This design was run with modified .lib files in place of the original ASAP7 PDK's. Gate delays, capacitances and power were changed (see the excerpt below), so these are not the results of the original ASAP7. The PDK's .lef, .gds and wire RC files are unchanged.

==> config.mk <==
export PLATFORM = asap7
export DESIGN_NAME = seq_divider
export DESIGN_NICKNAME = d
export VERILOG_FILES = /design/src/rtl/div_pkg.sv /design/src/rtl/div_addsub.sv /design/src/rtl/seq_divider.sv
export SDC_FILE = /design/constraint.sdc
export NUM_CORES = 1
export LEC_CHECK = 0
export ABC_AREA = 1
export BC_NLDM_LIB_FILES = /design/modified/asap7sc7p5t_AO_RVT_FF_nldm_211120.lib /design/modified/asap7sc7p5t_INVBUF_RVT_FF_nldm_220122.lib /design/modified/asap7sc7p5t_OA_RVT_FF_nldm_211120.lib /design/modified/asap7sc7p5t_SIMPLE_RVT_FF_nldm_211120.lib /design/modified/asap7sc7p5t_SEQ_RVT_FF_nldm_220123.lib
export BUFFER_PORTS_ARGS = -buffer_cell BUFx2_ASAP7_75t_R
export CORE_AREA = 3 3 15.1 15.3
export CORNER = BC
export CTS_BUF_LIST = BUFx16f_ASAP7_75t_R
export DETAILED_ROUTE_END_ITERATION = 8
export DIE_AREA = 0 0 18.1 18.3
export GPL_ROUTABILITY_DRIVEN = 0
export PLACE_DENSITY = 0.76
export REMOVE_ABC_BUFFERS = 1
export SYNTH_ARGS = -nofsm -noshare
export SYNTH_HDL_FRONTEND = slang
export SYNTH_SLANG_ARGS = --single-unit
==> constraint.sdc <==
# times in ps, capacitances in fF
create_clock -name clk -period 440 [get_ports clk]
set_clock_uncertainty 20 [all_clocks]
set_input_delay 88 -clock clk [delete_from_list [all_inputs] [get_ports clk]]
set_output_delay 88 -clock clk [all_outputs]
set_load 1 [all_outputs]
==> src/rtl/div_pkg.sv <==
// Shared widths and FSM state type for the sequential non-restoring divider.
package div_pkg;

  localparam int unsigned N  = 20;
  localparam int unsigned D  = 10;
  localparam int unsigned PW = D + 2;
  localparam int unsigned CW = $clog2(N);

  typedef enum logic [1:0] {
    IDLE = 2'd0,
    BUSY = 2'd1,
    FIX  = 2'd2,
    DONE = 2'd3
  } div_state_t;

endpackage

==> src/rtl/div_addsub.sv <==
// Partial-remainder adder/subtractor, shared by the iteration steps and the final correction.
module div_addsub
  import div_pkg::*;
(
  input  logic [PW-1:0] a,
  input  logic [PW-1:0] b,
  input  logic          sub,
  output logic [PW-1:0] y
);

  assign y = sub ? (a - b) : (a + b);

endmodule

==> src/rtl/seq_divider.sv <==
// Radix-2 non-restoring unsigned divider: one operation in flight, valid/ready on both sides.
module seq_divider
  import div_pkg::*;
(
  input  logic         clk,
  input  logic         rst,
  input  logic         in_valid,
  output logic         in_ready,
  input  logic [N-1:0] dividend,
  input  logic [D-1:0] divisor,
  output logic         out_valid,
  input  logic         out_ready,
  output logic [N-1:0] quotient,
  output logic [D-1:0] remainder,
  output logic         div_by_zero
);

  div_state_t    state, next_state;
  logic [PW-1:0] p;
  logic [N-1:0]  q;
  logic [D-1:0]  dv;
  logic [CW-1:0] cnt;

  logic [PW-1:0] as_a, as_b, as_y;
  logic          as_sub;

  // The shared adder sees the shifted remainder while iterating and the raw remainder during the fix-up.
  always_comb begin
    as_a   = {p[PW-2:0], q[N-1]};
    as_sub = ~p[PW-1];
    if (state == FIX) begin
      as_a   = p;
      as_sub = 1'b0;
    end
  end

  assign as_b = {2'b00, dv};

  div_addsub u_addsub (
    .a   (as_a),
    .b   (as_b),
    .sub (as_sub),
    .y   (as_y)
  );

  always_ff @(posedge clk) begin
    if (rst) state <= IDLE;
    else     state <= next_state;
  end

  always_comb begin
    next_state = state;
    case (state)
      IDLE: if (in_valid) next_state = (divisor == '0) ? DONE : BUSY;
      BUSY: if (cnt == '0) next_state = FIX;
      FIX:  next_state = DONE;
      DONE: if (out_ready) next_state = IDLE;
      default: next_state = IDLE;
    endcase
  end

  assign in_ready  = (state == IDLE);
  assign out_valid = (state == DONE);

  // Datapath and result registers; results are only rewritten when a new result is produced.
  always_ff @(posedge clk) begin
    if (rst) begin
      p           <= '0;
      q           <= '0;
      dv          <= '0;
      cnt         <= '0;
      quotient    <= '0;
      remainder   <= '0;
      div_by_zero <= 1'b0;
    end else begin
      case (state)
        IDLE: begin
          if (in_valid) begin
            if (divisor == '0) begin
              quotient    <= '1;
              remainder   <= dividend[D-1:0];
              div_by_zero <= 1'b1;
            end else begin
              dv  <= divisor;
              q   <= dividend;
              p   <= '0;
              cnt <= CW'(N - 1);
            end
          end
        end
        BUSY: begin
          p <= as_y;
          q <= {q[N-2:0], ~as_y[PW-1]};
          if (cnt != '0) cnt <= cnt - 1'b1;
        end
        FIX: begin
          quotient    <= q;
          remainder   <= p[PW-1] ? as_y[D-1:0] : p[D-1:0];
          div_by_zero <= 1'b0;
        end
        default: ;
      endcase
    end
  end

endmodule
==> asap7_excerpts/config.mk <==
# Excerpt of asap7/config.mk
# A value set with ?= is a default, which the design's own settings replace.
export DONT_USE_CELLS          = *x1p*_ASAP7* *xp*_ASAP7*
export DONT_USE_CELLS          += SDF* ICG*
export MIN_ROUTING_LAYER       ?= M2
export MIN_CLK_ROUTING_LAYER   ?= M4
export MAX_ROUTING_LAYER       ?= M7
==> asap7_excerpts/tech.lef <==
# Excerpt of asap7/lef/asap7_tech_1x_201209.lef
LAYER M2
  TYPE ROUTING ;
  DIRECTION HORIZONTAL ;
  WIDTH 0.018 ;
  PITCH 0.045 0.036 ;
END M2
LAYER M3
  TYPE ROUTING ;
  DIRECTION VERTICAL ;
  PITCH 0.036 ;
  WIDTH 0.018 ;
END M3
LAYER M4
  TYPE ROUTING ;
  DIRECTION HORIZONTAL ;
  PITCH 0.048 ;
  WIDTH 0.024 ;
END M4
LAYER M5
  TYPE ROUTING ;
  DIRECTION VERTICAL ;
  PITCH 0.048 ;
  WIDTH 0.024 ;
END M5
LAYER M6
  TYPE ROUTING ;
  DIRECTION HORIZONTAL ;
  PITCH 0.064 ;
  WIDTH 0.032 ;
END M6
LAYER M7
  TYPE ROUTING ;
  DIRECTION VERTICAL ;
  PITCH 0.064 ;
  WIDTH 0.032 ;
  TYPE ROUTING ;
  DIRECTION VERTICAL ;
END M7
# Excerpt of asap7/lef/asap7sc7p5t_28_R_1x_220121a.lef
SITE asap7sc7p5t
  CLASS CORE ;
  SIZE 0.054 BY 0.270 ;
END asap7sc7p5t
==> asap7_excerpts/setRC.tcl <==
# Excerpt of asap7/setRC.tcl
# Resistance in kohm and capacitance in fF, per um of wire. Final timing uses extracted values instead.
set_layer_rc -layer M2 -resistance 4.62311E-02 -capacitance 1.84542E-01
set_layer_rc -layer M3 -resistance 3.63251E-02 -capacitance 1.53955E-01
set_layer_rc -layer M4 -resistance 2.03083E-02 -capacitance 1.89434E-01
set_layer_rc -layer M5 -resistance 1.93005E-02 -capacitance 1.71593E-01
set_layer_rc -layer M6 -resistance 1.18619E-02 -capacitance 1.76146E-01
set_layer_rc -layer M7 -resistance 1.25311E-02 -capacitance 1.47030E-01
set_wire_rc -signal -resistance 3.23151E-02 -capacitance 1.73323E-01
set_wire_rc -clock -resistance 5.13971E-02 -capacitance 1.44549E-01
==> asap7_excerpts/modified/cells.lib <==
/* Modified .lib (not the original ASAP7 values) */
/* Excerpt of the modified library that the flow read. It holds, for a selection of cell families,
   the type with the most instances after synthesis. It also covers part of the worst setup path
   after synthesis. Some of that path's arcs have their delay table, with only the index points near
   the path's slews and loads. Where several tables fit an arc's edges, the slowest sets its delay;
   tables that set no delay on this path are left out. The other tables are samples, cut to their
   first index points. Units and nominal conditions, the same in each file, are given once.
   Everything else is left out. */
/* /design/modified/asap7sc7p5t_AO_RVT_FF_nldm_211120.lib (modified) */
library (asap7sc7p5t_AO_RVT_FF_nldm_211120) {
  delay_model : table_lookup;
  capacitive_load_unit (1,ff);
  leakage_power_unit : "1pW";
  time_unit : "1ps";
  voltage_unit : "1V";
  input_threshold_pct_fall : 50;
  input_threshold_pct_rise : 50;
  nom_voltage : 0.77;
  output_threshold_pct_fall : 50;
  output_threshold_pct_rise : 50;
  slew_lower_threshold_pct_fall : 10;
  slew_lower_threshold_pct_rise : 10;
  slew_upper_threshold_pct_fall : 90;
  slew_upper_threshold_pct_rise : 90;
  lu_table_template (delay_template_7x7_x1) {
    variable_1 : input_net_transition;
    variable_2 : total_output_net_capacitance;
  }
  power_lut_template (power_template_7x7_x1) {
    variable_1 : input_transition_time;
    variable_2 : total_output_net_capacitance;
  }
  cell (AOI21x1_ASAP7_75t_R) {
    area : 0.11664;
    leakage_power () {
      value : 109.07;
    }
    pin (Y) {
      direction : output;
      function : "(!A1 * !B) + (!A2 * !B)";
      timing () {
        related_pin : "B";
        timing_sense : negative_unate;
        timing_type : combinational;
        when : "(A1 * !A2)";
        cell_rise (delay_template_7x7_x1) {
          index_1 ("10, 20, 40, 80");
          index_2 ("0.36, 0.72, 1.44, 2.88, 5.76");
          values ( \
            "9.41854, 10.5822, 12.8262, 17.1977, 25.828", \
            "11.8368, 13.3898, 16.21, 20.9217, 29.5908", \
            "15.1426, 17.1435, 20.8505, 27.0227, 37.0526", \
            "19.6384, 22.2639, 26.9421, 34.9986, 48.2699" \
          );
        }
      }
      internal_power () {
        related_pin : "B";
        when : "(!A1 * !A2)";
        rise_power (power_template_7x7_x1) {
          index_1 ("5, 10");
          index_2 ("0.36, 0.72, 1.44");
          values ( \
            "0.315056, 0.319695, 0.324515", \
            "0.309754, 0.312327, 0.316867" \
          );
        }
      }
    }
    pin (A1) {
      direction : input;
      capacitance : 1.12821;
      rise_capacitance : 1.11318;
      fall_capacitance : 1.12821;
    }
    pin (A2) {
      direction : input;
      capacitance : 0.991691;
      rise_capacitance : 0.990844;
      fall_capacitance : 0.991691;
    }
    pin (B) {
      direction : input;
      capacitance : 1.12987;
      rise_capacitance : 1.12987;
      fall_capacitance : 1.12761;
    }
  }
}
/* /design/modified/asap7sc7p5t_INVBUF_RVT_FF_nldm_220122.lib (modified) */
library (asap7sc7p5t_INVBUF_RVT_FF_nldm_211120) {
  lu_table_template (delay_template_7x7_x1) {
    variable_1 : input_net_transition;
    variable_2 : total_output_net_capacitance;
  }
  cell (BUFx2_ASAP7_75t_R) {
    area : 0.0729;
    leakage_power () {
      value : 144.384;
    }
    pin (Y) {
      direction : output;
      function : "A";
    }
    pin (A) {
      direction : input;
      capacitance : 0.594353;
      rise_capacitance : 0.594353;
      fall_capacitance : 0.594007;
    }
  }
  cell (BUFx6f_ASAP7_75t_R) {
    area : 0.1458;
    pin (Y) {
      direction : output;
      function : "A";
      timing () {
        related_pin : "A";
        timing_sense : positive_unate;
        timing_type : combinational;
        cell_rise (delay_template_7x7_x1) {
          index_1 ("40, 80, 160");
          index_2 ("2.88, 5.76, 11.52, 23.04");
          values ( \
            "29.0836, 31.8079, 36.4546, 44.8615", \
            "36.0652, 38.9512, 43.7531, 52.1732", \
            "44.5701, 47.7874, 52.8589, 61.4231" \
          );
        }
      }
    }
    pin (A) {
      direction : input;
      capacitance : 1.37315;
      rise_capacitance : 1.37315;
      fall_capacitance : 1.36951;
    }
  }
  cell (INVx1_ASAP7_75t_R) {
    area : 0.04374;
    leakage_power () {
      value : 70.451;
    }
    pin (Y) {
      direction : output;
      function : "!A";
    }
    pin (A) {
      direction : input;
      capacitance : 0.772599;
      rise_capacitance : 0.772556;
      fall_capacitance : 0.772599;
    }
  }
  cell (INVx3_ASAP7_75t_R) {
    area : 0.0729;
    pin (Y) {
      direction : output;
      function : "!A";
      timing () {
        related_pin : "A";
        timing_sense : negative_unate;
        timing_type : combinational;
        cell_fall (delay_template_7x7_x1) {
          index_1 ("40, 80");
          index_2 ("2.88, 5.76, 11.52");
          values ( \
            "16.4988, 23.6319, 34.5283", \
            "20.632, 30.1833, 44.7542" \
          );
        }
      }
    }
    pin (A) {
      direction : input;
      capacitance : 2.21418;
      rise_capacitance : 2.2133;
      fall_capacitance : 2.21418;
    }
  }
}
/* /design/modified/asap7sc7p5t_OA_RVT_FF_nldm_211120.lib (modified) */
library (asap7sc7p5t_OA_RVT_FF_nldm_211120) {
  lu_table_template (delay_template_7x7_x1) {
    variable_1 : input_net_transition;
    variable_2 : total_output_net_capacitance;
  }
  power_lut_template (power_template_7x7_x1) {
    variable_1 : input_transition_time;
    variable_2 : total_output_net_capacitance;
  }
  cell (OA21x2_ASAP7_75t_R) {
    area : 0.10206;
    leakage_power () {
      value : 156.279;
    }
    pin (Y) {
      direction : output;
      function : "(A1 * B) + (A2 * B)";
      internal_power () {
        related_pin : "B";
        when : "(!A1 * A2)";
        rise_power (power_template_7x7_x1) {
          index_1 ("5, 10");
          index_2 ("1.44, 2.88");
          values ( \
            "0.245421, 0.256779", \
            "0.238752, 0.249356" \
          );
        }
      }
    }
    pin (A1) {
      direction : input;
      capacitance : 0.544154;
      rise_capacitance : 0.536906;
      fall_capacitance : 0.544154;
    }
    pin (A2) {
      direction : input;
      capacitance : 0.570671;
      rise_capacitance : 0.570671;
      fall_capacitance : 0.57061;
    }
    pin (B) {
      direction : input;
      capacitance : 0.559962;
      rise_capacitance : 0.559962;
      fall_capacitance : 0.553742;
    }
  }
  cell (OAI21x1_ASAP7_75t_R) {
    area : 0.11664;
    pin (Y) {
      direction : output;
      function : "(!A1 * !A2) + (!B)";
      timing () {
        related_pin : "A2";
        timing_sense : negative_unate;
        timing_type : combinational;
        cell_fall (delay_template_7x7_x1) {
          index_1 ("10, 20");
          index_2 ("0.72, 1.44, 2.88, 5.76");
          values ( \
            "8.44787, 10.3475, 13.8584, 20.795", \
            "10.0387, 12.185, 16.0393, 23.2309" \
          );
        }
      }
    }
    pin (A1) {
      direction : input;
      capacitance : 1.0905;
      rise_capacitance : 1.0905;
      fall_capacitance : 1.07793;
    }
    pin (A2) {
      direction : input;
      capacitance : 0.94945;
      rise_capacitance : 0.948297;
      fall_capacitance : 0.94945;
    }
    pin (B) {
      direction : input;
      capacitance : 1.21342;
      rise_capacitance : 1.21288;
      fall_capacitance : 1.21342;
    }
  }
}
/* /design/modified/asap7sc7p5t_SIMPLE_RVT_FF_nldm_211120.lib (modified) */
library (asap7sc7p5t_SIMPLE_RVT_FF_nldm_250407) {
  lu_table_template (delay_template_7x7) {
    variable_1 : input_net_transition;
    variable_2 : total_output_net_capacitance;
  }
  cell (AND2x2_ASAP7_75t_R) {
    area : 0.08748;
    cell_leakage_power : 137.998;
    leakage_power () {
      value : 137.998;
    }
    pin (Y) {
      direction : output;
      function : "(A * B)";
      timing () {
        related_pin : "A";
        timing_sense : positive_unate;
        timing_type : combinational;
        cell_rise (delay_template_7x7) {
          index_1 ("5, 10, 20");
          index_2 ("1.44, 2.88, 5.76");
          values ( \
            "20.8169, 24.3814, 30.5301", \
            "22.2064, 25.7675, 31.9081", \
            "24.6861, 28.2661, 34.4249" \
          );
        }
      }
    }
    pin (A) {
      direction : input;
      capacitance : 0.486353;
      rise_capacitance : 0.486353;
      fall_capacitance : 0.476643;
    }
    pin (B) {
      direction : input;
      capacitance : 0.496229;
      rise_capacitance : 0.49548;
      fall_capacitance : 0.496229;
    }
  }
  cell (FAx1_ASAP7_75t_R) {
    area : 0.20412;
    cell_leakage_power : 218.145;
    leakage_power () {
      value : 218.145;
    }
    pin (CON) {
      direction : output;
      function : "(!A * !B) + (!A * !CI) + (!B * !CI)";
      timing () {
        related_pin : "B";
        timing_sense : negative_unate;
        timing_type : combinational;
        when : "(!A * CI)";
        cell_rise (delay_template_7x7) {
          index_1 ("20, 40, 80");
          index_2 ("1.44, 2.88, 5.76");
          values ( \
            "31.03, 41.2007, 61.1323", \
            "38.9873, 49.5682, 69.5701", \
            "50.4129, 64.029, 86.6633" \
          );
        }
      }
    }
    pin (SN) {
      direction : output;
      function : "(A * B * !CI) + (A * !B * CI) + (!A * B * CI) + (!A * !B * !CI)";
    }
    pin (A) {
      direction : input;
      capacitance : 2.22718;
      rise_capacitance : 2.22718;
      fall_capacitance : 2.22513;
    }
    pin (B) {
      direction : input;
      capacitance : 2.44376;
      rise_capacitance : 2.44019;
      fall_capacitance : 2.44376;
    }
    pin (CI) {
      direction : input;
      capacitance : 1.79991;
      rise_capacitance : 1.79745;
      fall_capacitance : 1.79991;
    }
  }
  cell (NAND2x1_ASAP7_75t_R) {
    area : 0.08748;
    cell_leakage_power : 136.553;
    leakage_power () {
      value : 136.553;
    }
    pin (Y) {
      direction : output;
      function : "(!A) + (!B)";
      timing () {
        related_pin : "A";
        timing_sense : negative_unate;
        timing_type : combinational;
        cell_rise (delay_template_7x7) {
          index_1 ("5, 10");
          index_2 ("0.72, 1.44, 2.88");
          values ( \
            "14.0364, 17.6605, 24.7052", \
            "17.0031, 20.6488, 27.7415" \
          );
        }
      }
    }
    pin (A) {
      direction : input;
      capacitance : 1.25162;
      rise_capacitance : 1.25162;
      fall_capacitance : 1.21256;
    }
    pin (B) {
      direction : input;
      capacitance : 1.25344;
      rise_capacitance : 1.25157;
      fall_capacitance : 1.25344;
    }
  }
  cell (NOR2x1_ASAP7_75t_R) {
    area : 0.08748;
    cell_leakage_power : 61.9284;
    leakage_power () {
      value : 61.9284;
    }
    pin (Y) {
      direction : output;
      function : "(!A * !B)";
      timing () {
        related_pin : "B";
        timing_sense : negative_unate;
        timing_type : combinational;
        cell_fall (delay_template_7x7) {
          index_1 ("20, 40");
          index_2 ("0.72, 1.44");
          values ( \
            "11.101, 14.3974", \
            "14.0064, 18.2913" \
          );
        }
      }
    }
    pin (A) {
      direction : input;
      capacitance : 1.00228;
      rise_capacitance : 0.96853;
      fall_capacitance : 1.00228;
    }
    pin (B) {
      direction : input;
      capacitance : 1.01585;
      rise_capacitance : 1.01585;
      fall_capacitance : 1.01405;
    }
  }
  cell (OR4x1_ASAP7_75t_R) {
    area : 0.10206;
    cell_leakage_power : 151.604;
    leakage_power () {
      value : 151.604;
    }
    pin (Y) {
      direction : output;
      function : "(A) + (B) + (C) + (D)";
      timing () {
        related_pin : "A";
        timing_sense : positive_unate;
        timing_type : combinational;
        cell_rise (delay_template_7x7) {
          index_1 ("5, 10");
          index_2 ("0.72, 1.44, 2.88");
          values ( \
            "17.5202, 21.1377, 27.922", \
            "20.0236, 23.6454, 30.4495" \
          );
        }
      }
    }
    pin (A) {
      direction : input;
      capacitance : 0.775177;
      rise_capacitance : 0.775177;
      fall_capacitance : 0.773348;
    }
    pin (B) {
      direction : input;
      capacitance : 0.724101;
      rise_capacitance : 0.71053;
      fall_capacitance : 0.724101;
    }
    pin (C) {
      direction : input;
      capacitance : 0.722554;
      rise_capacitance : 0.707606;
      fall_capacitance : 0.722554;
    }
    pin (D) {
      direction : input;
      capacitance : 0.743923;
      rise_capacitance : 0.727671;
      fall_capacitance : 0.743923;
    }
  }
  cell (XOR2x2_ASAP7_75t_R) {
    area : 0.16038;
    cell_leakage_power : 222.385;
    leakage_power () {
      value : 222.385;
    }
    pin (Y) {
      direction : output;
      function : "(A * !B) + (!A * B)";
      timing () {
        related_pin : "A";
        timing_sense : non_unate;
        timing_type : combinational;
        cell_rise (delay_template_7x7) {
          index_1 ("20, 40");
          index_2 ("1.44, 2.88");
          values ( \
            "52.905, 57.9608", \
            "60.2661, 65.2819" \
          );
        }
      }
    }
    pin (A) {
      direction : input;
      capacitance : 1.08545;
      rise_capacitance : 1.0014;
      fall_capacitance : 1.08545;
    }
    pin (B) {
      direction : input;
      capacitance : 1.1791;
      rise_capacitance : 1.1791;
      fall_capacitance : 1.17197;
    }
  }
}
/* /design/modified/asap7sc7p5t_SEQ_RVT_FF_nldm_220123.lib (modified) */
library (asap7sc7p5t_SEQ_RVT_FF_nldm_220123) {
  lu_table_template (delay_template_7x7) {
    variable_1 : input_net_transition;
    variable_2 : total_output_net_capacitance;
  }
  power_lut_template (passive_power_template_7x1) {
    variable_1 : input_transition_time;
  }
  cell (DFFHQNx1_ASAP7_75t_R) {
    area : 0.2916;
    leakage_power () {
      value : 218.512;
    }
    pin (QN) {
      direction : output;
      function : "IQN";
      timing () {
        related_pin : "CLK";
        timing_sense : non_unate;
        timing_type : rising_edge;
        cell_rise (delay_template_7x7) {
          index_1 ("5, 10, 20");
          index_2 ("2.88, 5.76");
          values ( \
            "65.5007, 79.5402", \
            "67.8712, 81.9423", \
            "71.8729, 85.9148" \
          );
        }
      }
    }
    pin (CLK) {
      direction : input;
      capacitance : 0.563771;
      rise_capacitance : 0.558845;
      fall_capacitance : 0.563771;
      internal_power () {
        when : "(!D * !QN)";
        fall_power (passive_power_template_7x1) {
          index_1 ("5, 10, 20");
          values ( \
            "0.605849, 0.600958, 0.596606" \
          );
        }
      }
    }
    pin (D) {
      direction : input;
      capacitance : 0.671058;
      rise_capacitance : 0.671058;
      fall_capacitance : 0.668796;
    }
    ff (IQN,IQNN) {
      clocked_on : "CLK";
      next_state : "!D";
    }
  }
}
# results with the modified .lib
; ---- Word-level counts from Yosys, hierarchy flattened
; Cells that the tools add are included.
[totals]
ram_bits = 0
output_inout_bits = 33
mem_count = 0
elab_cells = 62
register_bits = 80
rom_bits = 0
latch_bits = 0
[classes]
div_mod_pow = 0
n_lt_le_gt_ge = 0
muxes = 28
eq_ne = 9
multipliers = 0
n_reduce_logical = 11
shifts = 0
n_addsub = 3
n_bitwise = 3
[ops]
columns = op, count
row1 = two-way mux 20 bit, 4
row2 = one-hot mux 20 bit (2 select lines), 2
row3 = two-way mux 12 bit, 4
row4 = two-way mux 10 bit, 3
row5 = one-hot mux 12 bit (2 select lines), 1
row6 = one-hot mux 10 bit (2 select lines), 1
row7 = two-way mux 5 bit, 3
row8 = adder 12 x 10 -> 12 bit, 1
row9 = AND reduction 3 bit, 4
row10 = subtractor 12 x 10 -> 12 bit, 1
row11 = logical NOT 10 bit, 1
row12 = one-hot mux 5 bit (2 select lines), 1
row13 = two-way mux 2 bit, 4
row14 = != test 2 bit (second input constant), 4
row15 = one-hot mux 2 bit (4 select lines), 1
row16 = logical NOT 5 bit, 1
row17 = nonzero test 5 bit, 1
row18 = subtractor 5 x 1 -> 5 bit (second input constant), 1
row19 = == test 2 bit (second input constant), 2
row20 = != test 2 x 1 -> 1 bit (second input constant), 2
row21 = AND reduction 4 bit, 1
row22 = nonzero test 2 bit, 2
row23 = two-way mux 1 bit, 3
row24 = NOT 1 bit, 3
row25 = 3 further kinds, 3

; ---- Depth between registers and ports, before layout
[depth]
ltp_word = 6
ltp_mapped = 17
mapped_depth_nobuf = 16

; ---- By module
; Synthesis repeated with hierarchy kept, for this count alone.
[unflattened]
cells_unflattened = 702
area_unflattened_um2 = 83.500
[modules_own_cells]
columns = mod, seq_area_each_um2, cells_each, n_inst, area_per_inst_um2
row1 = seq_divider, 23.328, 518, 1, 64.735
row2 = div_addsub, 0.000, 184, 1, 18.764

; ---- Worst setup path before layout
; OpenSTA, ideal clock, no wires.
[synth_path]
path_kind = register to register
startpoint = reg state[0]
endpoint = reg remainder[4]
synth_period_minus_slack_ps = 451.4
setup_slack_ps = -11.4
path_buffers = 1
arrival_ps = 407.9
path_stages_with_launch = 15
path_cell_list = DFFHQNx1 > INVx3 > NOR2x2 > BUFx6f > NOR2x1 > AOI21x1 > INVx1 > FAx1 > INVx1 > AOI21x1 > OAI21x1 > XOR2x2 > OAI21x1 > AOI21x1 > OA21x2
[synth_via]
elab_chain_cells = 6
[synth_lines]
columns = element, line
row1 = "start, declared", seq_divider.sv:18  ; div_state_t state, next_state;
row2 = "start signal, assigned", seq_divider.sv:48  ; else state <= next_state;
row3 = == test 2 bit, "seq_divider.sv:31, seq_divider.sv:76"
row4 = two-way mux 12 bit, seq_divider.sv:31  ; if (state == FIX) begin
row5 = adder 12 x 10 -> 12 bit or subtractor 12 x 10 -> 12 bit (tied branches), div_addsub.sv:11  ; assign y = sub ? (a - b) : (a + b);
row6 = two-way mux 12 bit, div_addsub.sv:11
row7 = two-way mux 10 bit, seq_divider.sv:98  ; remainder <= p[PW-1] ? as_y[D-1:0] : p[D-1:0];
row8 = one-hot mux 10 bit (2 select lines), seq_divider.sv:76  ; case (state)
row9 = "end signal, assigned", seq_divider.sv:81  ; remainder <= dividend[D-1:0];
row10 = "end signal, assigned", seq_divider.sv:98
row11 = "end, declared", seq_divider.sv:14  ; output logic [D-1:0] remainder,
; Several ways; a longest one is shown, not always the timed one.
; A chain may end at the register's enable or synchronous reset.

; ---- Worst setup path in the final report
[layout_path]
startpoint = reg state[1]
endpoint = reg remainder[7]
; The elaborated chain is that of the path after synthesis.

; ---- The excerpt's cells in the synthesized netlist
[synth_cells_by_type]
columns = lib_cell, count, total_area_um2
row1 = INVx1, 91, 3.980
row2 = DFFHQNx1, 80, 23.328
row3 = AOI21x1, 70, 8.165
row4 = NOR2x1, 58, 5.074
row5 = OA21x2, 55, 5.613
row6 = OAI21x1, 50, 5.832
row7 = NAND2x1, 31, 2.712
row8 = BUFx2, 29, 2.114
row9 = AND2x2, 24, 2.100
row10 = XOR2x2, 6, 0.962
row11 = BUFx6f, 4, 0.583
row12 = OR4x1, 2, 0.204
row13 = INVx3, 2, 0.146
row14 = FAx1, 1, 0.204
row15 = other types (16), 132, 16.548
row16 = all cells, 635, 77.566

; ---- Slew, load and delay along the worst setup path after synthesis
; OpenSTA, ideal clock, no wires.
[synth_path_start]
path_kind = register to register
launch_clk_at_ps = 0.0
[synth_arcs]
columns = lib_cell, pins, edges, input_slew_ps, fanout, load_cap_fF, cell_delay_ps, t_out_ps
row1 = DFFHQNx1, CLK to QN, rise to rise, 0.0, 4, 4.48, 70.9, 70.9
row2 = INVx3, A to Y, rise to fall, 53.6, 6, 5.52, 25.2, 96.1
row3 = NOR2x2, B to Y, fall to rise, 32.1, 10, 10.09, 32.4, 128.5
row4 = BUFx6f, A to Y, rise to rise, 46.7, 10, 8.76, 35.4, 163.9
row5 = NOR2x1, B to Y, rise to fall, 20.5, 1, 1.13, 13.0, 177.0
row6 = AOI21x1, B to Y, fall to rise, 18.1, 3, 3.08, 20.8, 197.8
row7 = INVx1, A to Y, rise to fall, 29.3, 1, 2.44, 23.7, 221.5
row8 = FAx1, B to CON, fall to rise, 29.4, 2, 1.95, 38.5, 259.9
row9 = INVx1, A to Y, rise to fall, 53.9, 1, 1.13, 19.8, 279.7
row10 = AOI21x1, B to Y, fall to rise, 25.8, 1, 0.95, 15.4, 295.2
row11 = OAI21x1, A2 to Y, rise to fall, 18.3, 2, 2.40, 14.4, 309.6
row12 = XOR2x2, A to Y, fall to rise, 22.1, 2, 1.51, 53.9, 363.5
row13 = OAI21x1, A2 to Y, rise to fall, 18.5, 1, 1.13, 11.0, 374.5
row14 = AOI21x1, B to Y, fall to rise, 19.0, 1, 0.54, 12.3, 386.9
row15 = OA21x2, A1 to Y, rise to rise, 15.9, 1, 0.67, 21.1, 407.9
[synth_capture]
arrival_ps = 407.9
t_required_ps = 396.5
setup_slack_ps = -11.4

# results with the modified .lib
==> flow_results.org <==
** Outcome
- Outcome :: complete, no violations

** Finish
- Diode insertion count for antenna repair :: 0
- The area growth from synthesis to layout is 16.1%.
- After the flow finishes, the layout carries non-filler instances totaling 817.
- Ratio of cells with drive above 1 in the final layout :: 33.2%
- Final #Nets :: 759

** STA
- Time the final worst path needs with I/O delays and setup :: 430 ps
- Setup repair after global routing could not meet its margin everywhere.
- The final hold violation count was 0.
- Final setup violating endpoints :: 0
- Setup slack of the critical path after layout :: 9.86 ps
- The count of final max-slew check failures came to 0.
- Tightest slew margin relative to the limit :: 33.7%
- The final critical path takes up 97.8% of the cycle.
- Total negative slack for setup checks :: 0 ps
- Tightest Pin Transition :: 212 ps
- Maximum clock rate :: 2320 MHz

** Route
- Number of iterations in the first detailed-routing pass :: 3
- Via Count :: 5583
- In this run the remaining antenna-violating nets after routing total 0.
- Via count normalized by instance count :: 6.83
- Dividing the detail-routed wire length by the instance count gives 1.98 µm.
- In the routed design, unresolved DRC markers number 0.
- Overall routed net length :: 1620 µm
- After the first detailed-routing iteration, the DRC count stood at 82.

** Clocking
- CTS placed an instance of BUFx16f_ASAP7_75t_R at the clock tree root.
- Clock tree synthesis found a total of 80 sinks.
- CTS clk-pin slew, worst paths :: 14 ps
- CTS built an H-tree with a depth of 3.
- Number of hold buffers added after cts :: 0
- Clock tree buffer depth :: 2
- The clock reaches the later pin of the worst-skew pair after 61 ps.
- CTS tree :: done
- Buffers inserted during clock tree synthesis total 9.

** GRT
- The first global-routing pass estimated 2530 µm of wire.
- The via count of the first global-routing pass came to 5107.
- Residual overflow from global routing :: 0
- Across every metal layer, demand over resource in global routing totals 5.81%.
- Pin count of the biggest net entering global routing :: 55

** Synth
- The netlist uses 30 different library cells.
- Synth Cell Area :: 77.6 µm²
- Synthesized area per cell :: 0.122 µm²
- Synthesized flop and latch total :: 80
- Share of synthesized flip-flops with an asynchronous set or reset :: 0%
- By instance count, the leading cell after synthesis is INVx1_ASAP7_75t_R.
- Cell types with the largest area share after synthesis :: DFFHQNx1_ASAP7_75t_R, AOI21x1_ASAP7_75t_R, OAI21x1_ASAP7_75t_R
- Warning count from the yosys run :: 1
- Post-synth top area cell :: DFFHQNx1_ASAP7_75t_R
- Summed over its instances, the top area cell type makes up 30.1% of the synthesized netlist area.
- Sequential area share after synthesis :: 30.1%
- The commonest cells after synthesis are INVx1_ASAP7_75t_R, DFFHQNx1_ASAP7_75t_R, AOI21x1_ASAP7_75t_R, NOR2x1_ASAP7_75t_R, OA21x2_ASAP7_75t_R.
- Top flip-flop cell by instance count after synthesis :: DFFHQNx1_ASAP7_75t_R
- The cell count after synthesis came out at 635.

** Setup path
- Critical Path End :: remainder[7]
- The slowest stage of the critical path is the DFFHQNx2_ASAP7_75t_R cell.
- Crit path DAT :: 449 ps
- Reg2reg path depth :: 15
- For the worst setup path, the data required time is 459 ps.
- In this design, the stage delay of the slowest critical-path cell is 90 ps.
- Worst path cell trace :: INVx4, AOI21x1, BUFx6f, NOR2x1, OAI21x1, AOI21x1, NOR2x2, INVx3, NOR2x2, INVx2, OAI21x1, NOR2x1, BUFx3, OAI21x1, AOI21x1
- In this run the critical register-to-register path is captured at remainder[7].
- Critical Path Sink Type :: flip-flop
- Worst setup SP type :: flip-flop
- Of all nets on the critical path, the largest fanout is 10.
- R2R Path Start :: state[1]
- Register-to-register path setup slack :: 10 ps
- Critical path start-end classification :: flip-flop to flip-flop
- Tracing the worst setup path back leads to its startpoint at state[1].

** Floorplan
- Measured along the y axis, the die boundary spans 18.3 µm.
- For this configuration, the core starts out at a cell density of 54.2%.
- Die Wd :: 18.1 µm
- The floorplan step defined a core boundary enclosing 143 µm².
- Core Rows :: 44
- Number of top-level design ports :: 67
- The floorplan step defined a die boundary enclosing 331 µm².

** Worst hold path
- Worst min-delay path category :: primary input to flip-flop

** Pwr
- VDD IR-drop max :: 3710 µV
- P_leak :: 0.0832 µW
- Power per cell area :: 15700 nW/µm²

** Placement
- During placement, the flow inserted port buffers numbering 66.
- Post-placement cell count :: 785
- After legalization and detailed placement, the total HPWL measured 1260 µm.
- DP Worst Slack :: -3.21 ps

** Flow run
- The tool flagged a number of max-cap violations equal to 0.
-- kinds of logic after synthesis --
kind of cell | synth area share (%)
compound gates | 38.9
buf+inv | 9.70
simple gates | 19.6
flops | 30.1
fa+ha+maj | 0.263
xor+xnor | 1.45
-- state kept, by name, indices dropped and copies added (netlist names) --
signal,count
state,2
q,20
div_by_zero,1
remainder,10
quotient,20
cnt,5
p,12
dv,10
-- layer usage --
| layer | vias to the layer above | routed length (µm) | global-route usage [%] |
|---|---|---|---|
| M3 | 227 | 751 | 10.8 |
| M7 | - | 0 | 0 |
| M2 | 3010 | 682 | 13.8 |
| M1 | 2309 | - | - |
| M4 | 37 | 133 | 1.84 |
| M6 | 0 | 0 | 0 |
| M5 | 0 | 47 | 1.81 |
-- stage by stage --
stage,area [µm²],utilization (%),hold WS (ps),power [µW]
2_1_floorplan,74.6,-,37.4,939
3_3_place_gp,85.0,59.4,40.6,1050
3_5_place_dp,85.0,59.4,41.3,1060
4_1_cts,88.4,61.8,26.5,1400
5_1_grt,90.1,63.0,26.2,1470
6_report,90.1,63.0,29.4,1410
-- worst min path at each step --
stage	startpoint	end	slack [ps]	depth (start not counted)
floorplan	quotient[0]	quotient[0]	37	1
global placement	quotient[16]	quotient[16]	41	1
detailed placement	quotient[15]	quotient[15]	41	1
CTS	divisor[1]	dv[1]	27	2
global route	divisor[1]	dv[1]	26	2
finish	divisor[1]	dv[1]	29	2
-- layout make-up --
cell class / instances / area (µm²)
Multi-Input combinational cell: 422 / 47.0
Tap cell: 88 / 2.57
Fill cell: 742 / 53.0
Timing Repair Buffer: 111 / 9.17
Clock inverter: 7 / 0.467
Sequential cell: 80 / 23.4
Clock buffer: 9 / 2.89
Inverter: 100 / 4.64
-- cells in the final DEF (no fill, tap or decap), types with 3 or more instances in the layout --
cell type             instances
NOR2x2_ASAP7_75t_R            7
BUFx6f_ASAP7_75t_R            7
XOR2x2_ASAP7_75t_R            6
AO21x1_ASAP7_75t_R           42
DFFHQNx2_ASAP7_75t_R          4
BUFx16f_ASAP7_75t_R           9
NOR3x1_ASAP7_75t_R           12
BUFx2_ASAP7_75t_R            67
AOI221x1_ASAP7_75t_R         25
NAND2x1_ASAP7_75t_R          31
INVx3_ASAP7_75t_R             3
INVx1_ASAP7_75t_R            91
NAND2x2_ASAP7_75t_R           5
BUFx3_ASAP7_75t_R            36
INVx2_ASAP7_75t_R             9
AO22x1_ASAP7_75t_R            6
AND2x2_ASAP7_75t_R           24
NOR2x1_ASAP7_75t_R           58
DFFHQNx1_ASAP7_75t_R         76
AO32x1_ASAP7_75t_R            3
AND3x1_ASAP7_75t_R           17
OAI21x1_ASAP7_75t_R          50
AOI21x1_ASAP7_75t_R          71
OA211x2_ASAP7_75t_R           3
OA21x2_ASAP7_75t_R           55
-- power by group --
part           switching, µW  internal, µW  leakage, µW
combinational            414           335       0.0586
clock                    130           213      0.00551
sequential              38.4           283       0.0191
total                    582           831       0.0832
-- repair_timing --
item / CTS / global route
cloned: 0 / 3
gates resized for setup: 3 / 6
pin swaps: 0 / 4
setup buffers: 0 / 13
endpoints found under the setup margin: 3 / 7
-- critical path: cells and delay by family, from the launching register on --
| family | cells | cell delay, ps |
|---|---|---|
| buffers and inverters | 5 | 121 |
| AO/OA/AOI/OAI | 6 | 100 |
| flip-flops | 1 | 90 |
| AND/OR/NAND/NOR | 4 | 71 |
No activity file was read; power rests on OpenSTA's default activity.
